==> src/rtl/decode_stage.sv <==
// decode_stage
//   RV32I/RV32E decode stage between fetch and execute. An instruction word is
//   decoded combinationally into a bundle (pc, opcode, register indices, funct
//   fields, sign-extended immediate, illegal flag). The bundle goes into an
//   output register with a single skid entry behind it, so the stage can run
//   at full throughput while in_ready stays a registered signal.
//
//   Parameters
//     XLEN            datapath width for pc and immediate (>= 32)
//     REG_ADDR_WIDTH  register index width (5 = RV32I, 4 = RV32E)
//
//   Ports
//     clk, rst        clock, asynchronous active-high reset
//     flush           synchronous kill of everything buffered and the input
//     in_valid/ready  fetch-side handshake, in_inst / in_pc payload
//     out_valid/ready execute-side handshake
//     out_pc, op, rd, rs1, rs2, funct3, funct7, imm, illegal  decoded bundle
module decode_stage #(
  parameter int XLEN           = 32,
  parameter int REG_ADDR_WIDTH = 5
) (
  input  logic                      clk,
  input  logic                      rst,
  input  logic                      flush,
  input  logic                      in_valid,
  output logic                      in_ready,
  input  logic [31:0]               in_inst,
  input  logic [XLEN-1:0]           in_pc,
  output logic                      out_valid,
  input  logic                      out_ready,
  output logic [XLEN-1:0]           out_pc,
  output logic [6:0]                op,
  output logic [REG_ADDR_WIDTH-1:0] rd,
  output logic [REG_ADDR_WIDTH-1:0] rs1,
  output logic [REG_ADDR_WIDTH-1:0] rs2,
  output logic [2:0]                funct3,
  output logic [6:0]                funct7,
  output logic [XLEN-1:0]           imm,
  output logic                      illegal
);

  localparam logic [6:0] OPC_LUI    = 7'b0110111;
  localparam logic [6:0] OPC_AUIPC  = 7'b0010111;
  localparam logic [6:0] OPC_JAL    = 7'b1101111;
  localparam logic [6:0] OPC_JALR   = 7'b1100111;
  localparam logic [6:0] OPC_LOAD   = 7'b0000011;
  localparam logic [6:0] OPC_STORE  = 7'b0100011;
  localparam logic [6:0] OPC_BRANCH = 7'b1100011;
  localparam logic [6:0] OPC_OPIMM  = 7'b0010011;
  localparam logic [6:0] OPC_OP     = 7'b0110011;

  typedef struct packed {
    logic [XLEN-1:0]           pc;
    logic [6:0]                op;
    logic [REG_ADDR_WIDTH-1:0] rd;
    logic [REG_ADDR_WIDTH-1:0] rs1;
    logic [REG_ADDR_WIDTH-1:0] rs2;
    logic [2:0]                funct3;
    logic [6:0]                funct7;
    logic [XLEN-1:0]           imm;
    logic                      illegal;
  } bundle_t;

  bundle_t    dec;
  bundle_t    out_q;
  bundle_t    skid_q;
  logic       out_valid_q;
  logic       skid_valid_q;

  logic [31:0] imm32;
  logic [6:0]  opc;
  logic [2:0]  f3;
  logic [6:0]  f7;
  logic        unsupported;
  logic        bad_funct;
  logic        use_rd;
  logic        use_rs1;
  logic        use_rs2;
  logic        rd_hi;
  logic        rs1_hi;
  logic        rs2_hi;
  logic        reg_bad;
  logic        f7_std;

  // ---------------------------------------------------------------------------
  // Combinational decode
  // ---------------------------------------------------------------------------
  always_comb begin
    opc         = in_inst[6:0];
    f3          = in_inst[14:12];
    f7          = in_inst[31:25];
    imm32       = '0;
    unsupported = 1'b0;
    bad_funct   = 1'b0;
    use_rd      = 1'b0;
    use_rs1     = 1'b0;
    use_rs2     = 1'b0;
    f7_std      = (f7 == 7'b0000000) || (f7 == 7'b0100000);

    // Register field bits at or above REG_ADDR_WIDTH; always zero for RV32I.
    rd_hi  = |(in_inst[11:7]  >> REG_ADDR_WIDTH);
    rs1_hi = |(in_inst[19:15] >> REG_ADDR_WIDTH);
    rs2_hi = |(in_inst[24:20] >> REG_ADDR_WIDTH);

    case (opc)
      OPC_LUI, OPC_AUIPC: begin
        imm32  = {in_inst[31:12], 12'b0};
        use_rd = 1'b1;
      end
      OPC_JAL: begin
        imm32  = {{11{in_inst[31]}}, in_inst[31], in_inst[19:12], in_inst[20],
                  in_inst[30:21], 1'b0};
        use_rd = 1'b1;
      end
      OPC_JALR: begin
        imm32     = {{20{in_inst[31]}}, in_inst[31:20]};
        use_rd    = 1'b1;
        use_rs1   = 1'b1;
        bad_funct = (f3 != 3'b000);
      end
      OPC_LOAD: begin
        imm32     = {{20{in_inst[31]}}, in_inst[31:20]};
        use_rd    = 1'b1;
        use_rs1   = 1'b1;
        bad_funct = (f3 == 3'b011) || (f3 == 3'b110) || (f3 == 3'b111);
      end
      OPC_STORE: begin
        imm32     = {{20{in_inst[31]}}, in_inst[31:25], in_inst[11:7]};
        use_rs1   = 1'b1;
        use_rs2   = 1'b1;
        bad_funct = (f3 >= 3'b011);
      end
      OPC_BRANCH: begin
        imm32     = {{19{in_inst[31]}}, in_inst[31], in_inst[7], in_inst[30:25],
                     in_inst[11:8], 1'b0};
        use_rs1   = 1'b1;
        use_rs2   = 1'b1;
        bad_funct = (f3 == 3'b010) || (f3 == 3'b011);
      end
      OPC_OPIMM: begin
        imm32     = {{20{in_inst[31]}}, in_inst[31:20]};
        use_rd    = 1'b1;
        use_rs1   = 1'b1;
        // Shift-immediates carry a funct7 in the upper immediate bits.
        bad_funct = ((f3 == 3'b001) && (f7 != 7'b0000000)) ||
                    ((f3 == 3'b101) && !f7_std);
      end
      OPC_OP: begin
        use_rd    = 1'b1;
        use_rs1   = 1'b1;
        use_rs2   = 1'b1;
        bad_funct = !f7_std ||
                    ((f7 == 7'b0100000) && (f3 != 3'b000) && (f3 != 3'b101));
      end
      default: unsupported = 1'b1;
    endcase

    reg_bad = (use_rd && rd_hi) || (use_rs1 && rs1_hi) || (use_rs2 && rs2_hi);

    dec         = '0;
    dec.pc      = in_pc;
    dec.op      = opc;
    dec.rd      = in_inst[7  +: REG_ADDR_WIDTH];
    dec.rs1     = in_inst[15 +: REG_ADDR_WIDTH];
    dec.rs2     = in_inst[20 +: REG_ADDR_WIDTH];
    dec.funct3  = f3;
    dec.funct7  = f7;
    dec.imm     = XLEN'($signed(imm32));
    dec.illegal = (in_inst[1:0] != 2'b11) || unsupported || bad_funct || reg_bad;
  end

  // ---------------------------------------------------------------------------
  // Output register + skid entry
  // ---------------------------------------------------------------------------
  // in_ready depends only on the skid flag, so an accepted input always has a
  // place to go: the output register if it frees up, otherwise the skid entry.
  assign in_ready = ~skid_valid_q;

  always_ff @(posedge clk or posedge rst) begin
    if (rst) begin
      out_q        <= '0;
      skid_q       <= '0;
      out_valid_q  <= 1'b0;
      skid_valid_q <= 1'b0;
    end else if (flush) begin
      out_valid_q  <= 1'b0;
      skid_valid_q <= 1'b0;
    end else if (~out_valid_q | out_ready) begin
      if (skid_valid_q) begin
        // Older bundle first; in_ready is low, so no input arrives this edge.
        out_q        <= skid_q;
        out_valid_q  <= 1'b1;
        skid_valid_q <= 1'b0;
      end else if (in_valid) begin
        out_q       <= dec;
        out_valid_q <= 1'b1;
      end else begin
        out_valid_q <= 1'b0;
      end
    end else if (in_valid & ~skid_valid_q) begin
      skid_q       <= dec;
      skid_valid_q <= 1'b1;
    end
  end

  assign out_valid = out_valid_q;
  assign out_pc    = out_q.pc;
  assign op        = out_q.op;
  assign rd        = out_q.rd;
  assign rs1       = out_q.rs1;
  assign rs2       = out_q.rs2;
  assign funct3    = out_q.funct3;
  assign funct7    = out_q.funct7;
  assign imm       = out_q.imm;
  assign illegal   = out_q.illegal;

endmodule

==> config.mk <==
export PLATFORM = ihp-sg13g2
export DESIGN_NAME = decode_stage
export DESIGN_NICKNAME = d
export VERILOG_FILES = /design/src/rtl/decode_stage.sv
export SDC_FILE = /design/constraint.sdc
export NUM_CORES = 1
export LEC_CHECK = 0
export ABC_AREA = 1
export BUFFER_PORTS_ARGS = -buffer_cell sg13g2_buf_4
export CAP_MARGIN = 40
export CELL_PAD_IN_SITES_DETAIL_PLACEMENT = 0
export CELL_PAD_IN_SITES_GLOBAL_PLACEMENT = 1
export CORE_MARGIN = 24
export CORE_UTILIZATION = 40
export CTS_CLUSTER_DIAMETER = 120
export DETAILED_ROUTE_END_ITERATION = 10
export GPL_ROUTABILITY_DRIVEN = 1
export PLACE_DENSITY_LB_ADDON = 0.1
export SLEW_MARGIN = 25
export SYNTH_ARGS = -nofsm -noshare
export SYNTH_HDL_FRONTEND = slang
export SYNTH_SLANG_ARGS = --single-unit
==> constraint.sdc <==
create_clock -name clk -period 3.79 [get_ports clk]
set_clock_uncertainty 0.1 [all_clocks]
set_input_delay 0.379 -clock clk [delete_from_list [all_inputs] [get_ports clk]]
set_output_delay 0.379 -clock clk [all_outputs]
set_load 0.03 [all_outputs]
Yosys cells after proc, flatten, opt, wreduce, memory -nomap -nowiden
Cells that the tools add are included. Widths: inputs -> output; s select.

Order comparisons: 1. Reductions and logical operators: 24. Bitwise gates (word level): 6. Equality and inequality tests: 18. Muxes and demuxes: 12.

Operators with widths (number): $mux 97 (2); $pmux 32 s5 (1); $eq 7x6->1 const B (4); $eq 7x7->1 const B (3); $eq 7x5->1 const B (2); $eq 3x3->1 const B (3); $reduce_or 9->1 (1); $logic_or 1x1->1 (8); $mux 1 (8); $eq 7x2->1 const B (1); $logic_not 7->1 (1); $reduce_bool 7->1 (1); $eq 3x2->1 const B (2); $pmux 1 s6 (1); $reduce_and 3->1 (2); $reduce_bool 3->1 (2); $logic_and 1x1->1 (4); $not 1->1 (4); $reduce_bool 2->1 (2); $eq 3x1->1 const B (1); $ge 3x2->1 const B (1); $ne 3x3->1 const B (1); $reduce_or 3->1 (1); $ne 2x2->1 const B (1); 4 further kinds (4).

Flip-flop bits (word level): 196. Output and inout bits: 99.

Longest topological paths before layout
Gate-level depths: netlist (run 1).

Word-level depth: 9. Depth in mapped cells: 12.

Worst setup path after synthesis (run 1)
No wires, ideal clock.

Path type: input to register. From: input out_ready. To: register skid_q[32] (netlist bit). Data required time: 3.568 ns. Cell stages on the path: 8. Slack: 2.476 ns. Data arrival time: 1.092 ns. Library setup time: 0.122 ns. Buffers on the path: 3. Path through: nand2b_1 -> nor2_1 -> nand2_1 -> buf_2 -> inv_1 -> buf_2 -> buf_8 -> mux2_1.

Longest elaborated chain between the ends: 3.

Ends and longest elaborated chain: from (decl) (line 30) `input logic out_ready,`; $or 1x1->1 (line 188) `end else if (~out_valid_q | out_ready) begin`; $not 1->1 (no source line); $reduce_and 3->1 (no source line); to (signal assigned) (line 182) `skid_q <= '0;`; to (signal assigned) (line 201) `skid_q <= dec;`; to (decl) (line 66) `bundle_t skid_q;`.

Every way passes these cells. A chain may end at the register's enable or synchronous reset.

Worst setup path in the final report (run 1)
From: register skid_valid_q. To: register skid_q[72] (netlist bit).

Longest elaborated chain between the ends: 3.

Ends and longest elaborated chain: from (decl) (line 68) `logic skid_valid_q;`; from (signal assigned) (line 184) `skid_valid_q <= 1'b0;`; from (signal assigned) (line 187) `skid_valid_q <= 1'b0;`; from (signal assigned) (line 193) `skid_valid_q <= 1'b0;`; $not 1->1 (line 200) `end else if (in_valid & ~skid_valid_q) begin`; $and 1x1->1 (line 200); $reduce_and 3->1 (no source line).

Every way passes these cells.

==> results of run 1 <==
worst max-delay path, cell delays in order (launching register included):
cell and delay (ps):
dfrbpq_1 250, nor2_1 70, nand2_1 50, buf_1 150
buf_1 200, buf_1 190, buf_1 170, buf_1 170
buf_1 180, buf_1 190, nand2_1 80, o21ai_1 40
per-stage QoR:
step	utilization, %	hold WS, ps	instance area [µm²]
after floorplan	-	168.0	16730
after global placement	47.44	176.8	19440
after detailed placement	47.44	181.0	19440
after CTS	51.17	63.52	20960
after global routing	51.17	70.65	20960
final	51.17	97.52	20960
layer usage:
metal,part of all wire (%),up-vias
Metal3,50,66
Metal5,0,-
Metal4,1.2,0
Metal1,-,3924
Metal2,49,3172
power groups by stage:
stage          registers, mW  clock network [mW]  logic [mW]
2_1_floorplan           3.59                   0       0.315
3_3_place_gp            3.47                   0       0.801
3_5_place_dp            3.47                   0       0.807
4_1_cts                 3.45                1.91       0.810
5_1_grt                 3.48                2.00       0.871
6_report                3.44                1.88       0.791
flip-flops by register name, summed over array words and instances, names as in the netlist:
register,cells
rd,5
out_valid,1
rs1,5
skid_q,97
rs2,5
illegal,1
op,7
funct7,7
out_pc,32
skid_valid_q,1
funct3,3
imm,32
path summary, 6_finish.rpt:
check	start	end	slack, ps	depth (start not counted)
worst max-delay path	skid_valid_q	skid_q[72]	1820	11
worst min-delay path	in_pc[2]	skid_q[67]	100	3
worst max register to register	skid_valid_q	skid_q[72]	1820	11
worst min register to register	skid_q[88]	skid_q[88]	190	2
max in group asynchronous	rst	skid_q[90]	2450	6
min in group asynchronous	rst	skid_q[54]	170	2
layout by cell type, fill, tap and decap left out, drive strengths merged:
cell type  count
nand2b        13
a21o           4
inv          111
dfrbpq       196
a22oi          9
nor3           4
nand3         43
nor2          34
mux2          68
nor2b          2
nand2        238
o21ai        151
a21oi         48
and2          15
buf          331
cell families (layout without fill, tap and decap cells):
group / count (synthesis) / in the layout / synth area share [%]
AO/OA/AOI/OAI: 212 / 212 / 11.71
AND/OR/NAND/NOR: 349 / 349 / 16.52
flip-flops: 196 / 196 / 57.39
buffers and inverters: 167 / 442 / 7.016
multiplexers: 68 / 68 / 7.374
layout make-up:
type / instances / share of cell area (%)
Clock buffer: 49 / 7.176
Multi-Input combinational cell: 629 / 28.42
Clock inverter: 4 / 0.1039
Inverter: 107 / 2.934
Timing Repair Buffer: 282 / 15.56
Sequential cell: 196 / 45.81
==> impl_metrics.env, run 1 <==
export IMPL_port_buffers=167
export IMPL_synth_seq_cells=196
export IMPL_row_count=53
export IMPL_cts_buffers=49
export IMPL_yosysUniqueCellTypes=25
export IMPL_initial_utilization_pct=40.85
export IMPL_path_max_fanout=8
export IMPL_combPwrFrac_pct=12.9
export IMPL_tightestPinTransition_ps=281.2
export IMPL_worst_slack_ps=1823
export IMPL_fin_crit_ps=1967
export IMPL_core_region_area_um2=40970
export IMPL_drc_errors=0
export IMPL_synthDominantCellAreaShare_pct=57.39
export IMPL_grt_use_metal2_pct=16.57
export IMPL_area_growth_pct=25.28
export IMPL_die_w_um=252.5
export IMPL_grt_pass1_wl_mm=54.60
export IMPL_ant_nets=0
export IMPL_cts_resized_gates=0
export IMPL_cp_arrival_ps=2110
export IMPL_drtIter0Drc=251
export IMPL_critPathLaunchType="flip-flop"
export IMPL_crit_required_ps=3930
export IMPL_grt_usage_pct=7.410
export IMPL_slew_violations=0
export IMPL_switching_power_mw=1.176
export IMPL_pin_count=168
export IMPL_synthTopCellsByCount="nand2_1 (222), dfrbpq_1 (196), o21ai_1 (151)"
export IMPL_clockBufferDepth=3
export IMPL_insertion_delay_ps=370
export IMPL_fin_nets=1334
export IMPL_relSlewSlack_pct=88.79
export IMPL_netlist_area_um2=16730
export IMPL_seq_area_um2=9602
export IMPL_metal4_usage_pct=0
export IMPL_postCtsHoldBufs=0
export IMPL_seq_power_share_pct=56.3
export IMPL_drv_fanout=1
export IMPL_fp_dieH_um=252.5
export IMPL_totalPowerFinal_mw=6.116
export IMPL_clkSinkCount=196
export IMPL_violations="max-fanout violations"
export IMPL_cellPowerDensity_nw_per_um2=291.8
export IMPL_placedCellCount=1214
export IMPL_fill_cells=2363
export IMPL_fin_crit_sh_pct=51.91
export IMPL_htreeDepth=5
export IMPL_cap_violations=0
export IMPL_nWellTaps=0
export IMPL_yosysSeqAreaShare_pct=57.39
export IMPL_tns_ps=0
export IMPL_wirelength_mm=35.54
export IMPL_critical_path_class="reg -> reg"
export IMPL_grt_pass1_vias=7676
export IMPL_yosysWarnings=1
export IMPL_p_sw_share_pct=19.23
export IMPL_die_area_um2=63770
export IMPL_holdCritPathClass="in -> reg"
export IMPL_grt_max_degree=17
export IMPL_globalplace_congestion=0.5411
export IMPL_vias=7162
export IMPL_preCtsSetupSlack_ps=1518
export IMPL_cts_setup_buffers=0
export IMPL_synth_fp_nets=1061
export IMPL_clockRootBuffer="buf_8"
export IMPL_rsz0062_at_grt="false"
export IMPL_hold_viol=0
export IMPL_yosys_top_cells_area="dfrbpq_1 (57%), nand2_1 (9.6%), o21ai_1 (8.2%)"
export IMPL_antenna_found_initial=0
export IMPL_metal4_length_um=425
export IMPL_clkPwrFrac_pct=30.8
export IMPL_avgSynthCellArea_um2=16.87
export IMPL_setup_violations=0
export IMPL_final_cells=1267
export IMPL_cts_tree="built"
export IMPL_grt_busiest_layer="Metal2"
export IMPL_endpoint_kind="flip-flop"
export IMPL_vdd_drop_max_mv=8.358
export IMPL_post_synth_top_count_cell="nand2_1"
export IMPL_cts_clk_slew_worst_paths_ps=30
export IMPL_antennaDiodeCount=0
export IMPL_wire_per_inst_um=28.05
export IMPL_yosysTopAreaCell="dfrbpq_1"
export IMPL_metal3_length_mm=17.65
export IMPL_multi_input_area_um2=5957
export IMPL_overflow=0
export IMPL_p_leak_nw=1390
export IMPL_synth_cells=992
export IMPL_status="complete, but fails checks"
export IMPL_drive_gt1_share_pct=19.89
export IMPL_fmax_mhz=508.3
export IMPL_p_int_mw=4.939
export IMPL_wl_metal2_mm=17.46
export IMPL_drtPass1Iterations=4
export IMPL_vias_per_cell=5.653
export IMPL_dp_hpwl_mm=28.48
export IMPL_synth_flop_cell="dfrbpq_1"
export IMPL_metal3_usage_pct=13.34
No activity file was read; power rests on OpenSTA's default activity.
==> inputs of run 2 (changes only) <==
--- a/config.mk
+++ b/config.mk
@@ -5,7 +5,7 @@
 export SDC_FILE = /design/constraint.sdc
 export NUM_CORES = 1
 export LEC_CHECK = 0
-export ABC_AREA = 1
+export ABC_AREA = 0
 export BUFFER_PORTS_ARGS = -buffer_cell sg13g2_buf_4
 export CAP_MARGIN = 40
 export CELL_PAD_IN_SITES_DETAIL_PLACEMENT = 0
==> constraint.sdc (replaced) <==
create_clock -name clk -period 1.6 [get_ports clk]
set_clock_uncertainty 0.1 [all_clocks]
set_input_delay 0.16 -clock clk [delete_from_list [all_inputs] [get_ports clk]]
set_output_delay 0.16 -clock clk [all_outputs]
set_load 0.03 [all_outputs]
==> run 2 against run 1 <==
  * Design area increased by 5.0%
  * Clock-buffer cell count did not move
  * Via count rose by 0.87%
  * Global-route usage grew 0.25 points
  * Largest cell class unchanged
  * The run still ends with max-fanout violations unresolved
==> impl_metrics.env, run 2 <==
export IMPL_wirelength_mm=36.82
export IMPL_avgSynthCellArea_um2=19.35
export IMPL_yosysTopAreaCell="dfrbpq_1"
export IMPL_clockBufferDepth=3
export IMPL_whs_ps=182.1
export IMPL_r2r_start="skid_valid_q"
export IMPL_clkPwrFrac_pct=31.4
export IMPL_htreeDepth=5
export IMPL_holdCritPathClass="reg -> reg"
export IMPL_netlist_area_um2=16740
export IMPL_fmax_mhz=684.2
export IMPL_vdd_drop_max_mv=14.78
export IMPL_drtIter0Drc=249
export IMPL_layout_commonest_cell="dfrbpq_1"
export IMPL_p_int_mw=11.62
export IMPL_insertion_delay_ps=370
export IMPL_wire_per_inst_um=30.18
export IMPL_slew_violations=0
export IMPL_drtPass1Iterations=4
export IMPL_synth_seq_cells=196
export IMPL_cap_violations=0
export IMPL_top_register="skid_q"
export IMPL_switching_power_mw=2.665
export IMPL_tns_ps=0
export IMPL_fin_nets=1287
export IMPL_vias_per_cell=5.921
export IMPL_metal4_length_um=428
export IMPL_row_count=53
export IMPL_cts_tree="built"
export IMPL_nWellTaps=0
export IMPL_cellPowerDensity_nw_per_um2=649.1
export IMPL_synth_compound_area_share_pct=16.46
export IMPL_hold_viol=0
export IMPL_slowest_stage="dfrbpq_1"
export IMPL_metal3_length_mm=17.98
export IMPL_p_leak_nw=1363
export IMPL_cts_setup_buffers=0
export IMPL_worst_slack_ps=138.5
export IMPL_crit_required_ps=1340
export IMPL_hold_start="out_pc[18]"
export IMPL_overflow=0
export IMPL_globalplace_congestion=0.5470
export IMPL_status="complete, but fails checks"
export IMPL_endpoint_kind="output pin"
export IMPL_critPathMaxStageDelay_ps=240
export IMPL_critical_path_class="reg -> out"
export IMPL_synth_cells=865
export IMPL_grt_usage_pct=7.664
export IMPL_grt_pass1_wl_mm=56.81
export IMPL_grt_max_degree=17
export IMPL_wl_metal2_mm=18.42
export IMPL_combPwrFrac_pct=12.2
export IMPL_critPathLaunch="skid_valid_q"
export IMPL_antennaDiodeCount=0
export IMPL_path_max_fanout=8
export IMPL_ant_nets=0
export IMPL_tightestPinTransition_ps=247.4
export IMPL_cts_clk_slew_worst_paths_ps=30
export IMPL_vias=7224
export IMPL_p_sw_share_pct=18.66
export IMPL_cp_common_cell="buf_2"
export IMPL_port_buffers=167
export IMPL_critPathLaunchType="flip-flop"
export IMPL_drc_errors=0
export IMPL_preCtsSetupSlack_ps=167.7
export IMPL_yosysWarnings=1
export IMPL_die_area_um2=63780
export IMPL_muxShareOfSynthArea_pct=7.264
export IMPL_post_synth_top_count_cell="dfrbpq_1"
export IMPL_fin_crit_sh_pct=91.35
export IMPL_antenna_found_initial=0
export IMPL_top_layer_used="Metal4"
export IMPL_synth_fp_nets=934
export IMPL_synth_flop_cell="dfrbpq_1"
export IMPL_die_w_um=252.6
export IMPL_synth_xor_area_share_pct=0
export IMPL_dp_hpwl_mm=28.46
export IMPL_core_region_area_um2=40970
export IMPL_rsz0062_at_grt="false"
export IMPL_seq_power_share_pct=56.4
export IMPL_yosysSeqAreaShare_pct=57.37
export IMPL_synthTopCellsByCount="dfrbpq_1 (196), a21oi_1 (126), o21ai_1 (109)"
export IMPL_cts_buffers=49
export IMPL_clockRootBuffer="buf_8"
export IMPL_synth_simple_area_share_pct=12.27
export IMPL_cp_arrival_ps=1200
export IMPL_worstPathCellList="inv_2, buf_8, buf_2, buf_2, buf_4"
export IMPL_initial_utilization_pct=40.85
export IMPL_drive_gt1_share_pct=24.26
export IMPL_violations="max-fanout violations"
export IMPL_area_growth_pct=31.46
export IMPL_setup_violations=0
export IMPL_fin_crit_ps=1462
export IMPL_synthDominantCellAreaShare_pct=57.37
export IMPL_grt_pass1_vias=8041
export IMPL_synth_comb_area_leader="compound AO/OA/AOI/OAI gates"
export IMPL_yosys_top_cells_area="dfrbpq_1 (57%), mux2_1 (7.3%), a21oi_1 (6.8%)"
export IMPL_fp_dieH_um=252.6
export IMPL_layout_common_cells="dfrbpq_1 (196), buf_4 (171), a21oi_1 (126)"
export IMPL_clkSinkCount=196
export IMPL_yosysUniqueCellTypes=35
export IMPL_drv_fanout=1
export IMPL_relSlewSlack_pct=90.13
export IMPL_largest_reg_flops=97
export IMPL_pin_count=168
-- run 2: cells by family after synthesis --
family / count (synthesis)
multiplexers: 67
AO/OA/AOI/OAI: 282
AND/OR/NAND/NOR: 232
buffers and inverters: 88
flip-flops: 196
-- run 2: layout make-up --
cell class | instances | area, µm²
Fill cell | 2248 | 18960
Multi-Input combinational cell | 581 | 6024
Clock inverter | 4 | 21.77
Sequential cell | 196 | 9602
Clock buffer | 49 | 1504
Timing Repair Buffer | 375 | 4761
Inverter | 15 | 88.91
-- run 2: per-layer routing --
layer   vias up  GRT usage [%]
Metal1     3857              -
Metal2     3311          17.37
Metal3       56          13.47
Metal4        0         0.1953
Metal5        -              0
-- run 2: worst paths after layout --
path / endpoint / slack [ps] / depth (start not counted)
max in group asynchronous: skid_q[79] / 590 / 6
min in group asynchronous: skid_q[59] / 300 / 3
hold reg to reg: out_pc[18] / 180 / 2
hold / removal: out_pc[18] / 180 / 2
setup reg to reg: out_pc[2] / 200 / 8
setup / recovery: in_ready / 140 / 5
-- run 2: worst max-delay path, delay by kind of cell (launching register included) --
kind	cells	cell delay (ps)
buffers and inverters	5	590
DFF	1	240
-- run 2: timing repair --
item | 4_1_cts | 5_1_grt
hold buffers | 69 | 0
gates resized for setup | 0 | 1
hold endpoints to repair | 181 | 0
endpoints found under the setup margin | 0 | 1
-- run 2: power by group through the flow --
stage / sequential, mW / clock, mW / combinational (mW)
after floorplan: 8.32 / 0 / 0.689
after global placement: 8.10 / 0 / 1.65
after detailed placement: 8.11 / 0 / 1.67
after CTS: 8.06 / 4.55 / 1.78
after global routing: 8.12 / 4.77 / 1.91
final: 8.05 / 4.48 / 1.75
-- run 2: stage by stage --
stage | area, µm² | std cells | total power, mW | utilization, %
global route | 22000 | 1220 | 14.80 | 53.71
floorplan | 16740 | 865 | 9.006 | -
CTS | 22000 | 1220 | 14.39 | 53.70
detailed placement | 19350 | 1098 | 9.775 | 47.23
global placement | 19350 | 1098 | 9.757 | 47.23
finish | 22000 | 1220 | 14.28 | 53.71
==> inputs of run 3 (changes only) <==
==> constraint.sdc (replaced) <==
create_clock -name clk -period 1.4 [get_ports clk]
set_clock_uncertainty 0.1 [all_clocks]
set_input_delay 0 -clock clk [delete_from_list [all_inputs] [get_ports clk]]
set_output_delay 0 -clock clk [all_outputs]
set_load 0.03 [all_outputs]
==> run 3 against run 2 <==
  * The flow still finishes with violations (max-fanout violations)
  * Sequential power rose by 14%
  * Clock power up 14%
  * Critical path depth up 3
  * Core utilization is 0.72 points higher
  * Global-route usage is essentially flat
  * First-iteration DRC count is 15% higher
  * Via count increased by 1.8%
  * Clock-buffer cell count unchanged
  * Design area rose by 1.3%
  * Die area unchanged
  * Sequential cell count did not move
  * Register-to-register slack worse by 140 ps
==> impl_metrics.env, run 3 (synthesis gave the netlist of run 2 again) <==
export IMPL_status="complete, but fails checks"
export IMPL_violations="max-fanout violations"
export IMPL_row_count=53
export IMPL_crit_required_ps=1540
export IMPL_cts_buffers=49
export IMPL_insertion_delay_ps=370
export IMPL_wire_per_inst_um=29.65
export IMPL_vdd_drop_max_mv=24.50
export IMPL_layout_common_cells="dfrbpq_1 (196), buf_4 (172), a21oi_1 (126)"
export IMPL_antennaDiodeCount=0
export IMPL_drv_fanout=1
export IMPL_stdcell_area_um2=22300
export IMPL_holdCritPathClass="in -> reg"
export IMPL_worstPathCellList="dlygate4sd3_1, buf_4, nand2b_2, dlygate4sd3_1, nor3_2, buf_2, a22oi_1, o21ai_1"
export IMPL_tightestPinTransition_ps=262.3
export IMPL_clockRootBuffer="buf_8"
export IMPL_port_buffers=167
export IMPL_clockBufferDepth=3
export IMPL_area_growth_pct=33.23
export IMPL_vias_per_cell=5.916
export IMPL_layout_commonest_cell="dfrbpq_1"
export IMPL_fin_nets=1310
export IMPL_slew_violations=0
export IMPL_clkSinkCount=196
export IMPL_drc_errors=0
export IMPL_cellPowerDensity_nw_per_um2=732.7
export IMPL_overflow=0
export IMPL_nWellTaps=0
export IMPL_totalPowerFinal_mw=16.34
export IMPL_slowest_stage="dlygate4sd3_1"
export IMPL_core_region_area_um2=40970
export IMPL_grt_pass1_wl_mm=56.86
export IMPL_cap_violations=0
export IMPL_ant_nets=0
export IMPL_largest_reg_flops=97
export IMPL_fmax_mhz=732.1
export IMPL_wirelength_mm=36.86
export IMPL_path_max_fanout=6
export IMPL_cts_tree="built"
export IMPL_hold_viol=0
export IMPL_grt_pass1_vias=8156
export IMPL_fp_dieH_um=252.6
export IMPL_drtIter0Drc=287
export IMPL_fin_crit_ps=1366
export IMPL_crit_family="buffers and inverters"
export IMPL_pin_count=168
export IMPL_initial_utilization_pct=40.85
export IMPL_endpoint_kind="flip-flop"
export IMPL_placed_cell_area_um2=19530
export IMPL_drtPass1Iterations=4
export IMPL_vias=7353
export IMPL_setup_violations=0
export IMPL_antenna_found_initial=0
export IMPL_grt_usage_pct=7.666
export IMPL_path_buf_inv=4
export IMPL_dp_hpwl_mm=28.60
export IMPL_p_leak_nw=1353
export IMPL_fin_crit_sh_pct=97.57
export IMPL_grt_max_degree=17
export IMPL_die_w_um=252.6
export IMPL_critPathMaxStageDelay_ps=430
export IMPL_top_register="skid_q"
export IMPL_htreeDepth=5
export IMPL_drive_gt1_share_pct=23.33
export IMPL_die_area_um2=63780
export IMPL_globalplace_congestion=0.5566
export IMPL_cp_common_cell="dlygate4sd3_1"
export IMPL_critical_path_class="in -> reg"
export IMPL_relSlewSlack_pct=89.54
export IMPL_cts_clk_slew_worst_paths_ps=30
export IMPL_cp_arrival_ps=1510
export IMPL_critPathLaunchType="primary input"
run 3: cell count changes in the layout (fill, tap and decap cells not counted), sizes merged:
cell,before,now
buf,355,375
dlygate4sd3,69,72
run 3: what timing repair did:
action                     4_1_cts  5_1_grt
hold endpoints to repair       218        1
pin swaps                        0        2
setup endpoints to repair        1       43
setup buffers                    0        4
gates resized for setup          2        4
hold buffers                    73        1
run 3: path summary, 6_finish.rpt:
kind	start	depth (start not counted)	slack, ps	to
max in group asynchronous	rst	5	480	skid_q[5]
worst min register to register	out_pc[7]	2	180	out_pc[7]
min in group asynchronous	rst	4	280	out_pc[31]
worst max register to register	out_valid	7	60	skid_q[42]
worst max-delay path	in_inst[4]	8	30	imm[4]
worst min-delay path	in_inst[5]	6	10	skid_q[11]
run 3: power breakdown:
group	internal, mW	switching (mW)
Combinational	1.02	1.00
Clock	3.40	1.71
Sequential	8.87	0.327
Total	13.3	3.04
run 3: stage by stage:
step	worst slack [ps]	utilization [%]	hold WS, ps	setup TNS [ps]	std cells
floorplan	232.5	-	-47.28	0	865
global placement	124.2	47.67	59.12	0	1114
detailed placement	103.5	47.67	52.39	0	1114
CTS	1.088	54.32	12.35	0	1240
global route	-4.430	54.43	27.00	-4.509	1243
finish	34.09	54.43	10.05	0	1243
run 3: final cells by class:
type | instances | area, µm²
Inverter | 15 | 92.53
Fill cell | 2221 | 18670
Clock buffer | 49 | 1504
Multi-Input combinational cell | 581 | 6029
Clock inverter | 4 | 21.77
Sequential cell | 196 | 9602
Timing Repair Buffer | 398 | 5048
run 3: per-layer routing:
layer / global-route usage (%) / wire (µm)
Metal5: 0 / 0
Metal4: 0 / 457
Metal3: 13.47 / 18090
Metal2: 17.57 / 18310
run 3: worst register-to-register path: cells and delay by family (launching register included):
| family | cells | stage delay (ps) |
|---|---|---|
| flip-flops | 1 | 190 |
| multiplexers | 1 | 190 |
| buffers and inverters | 4 | 450 |
| AND/OR/NAND/NOR | 2 | 290 |
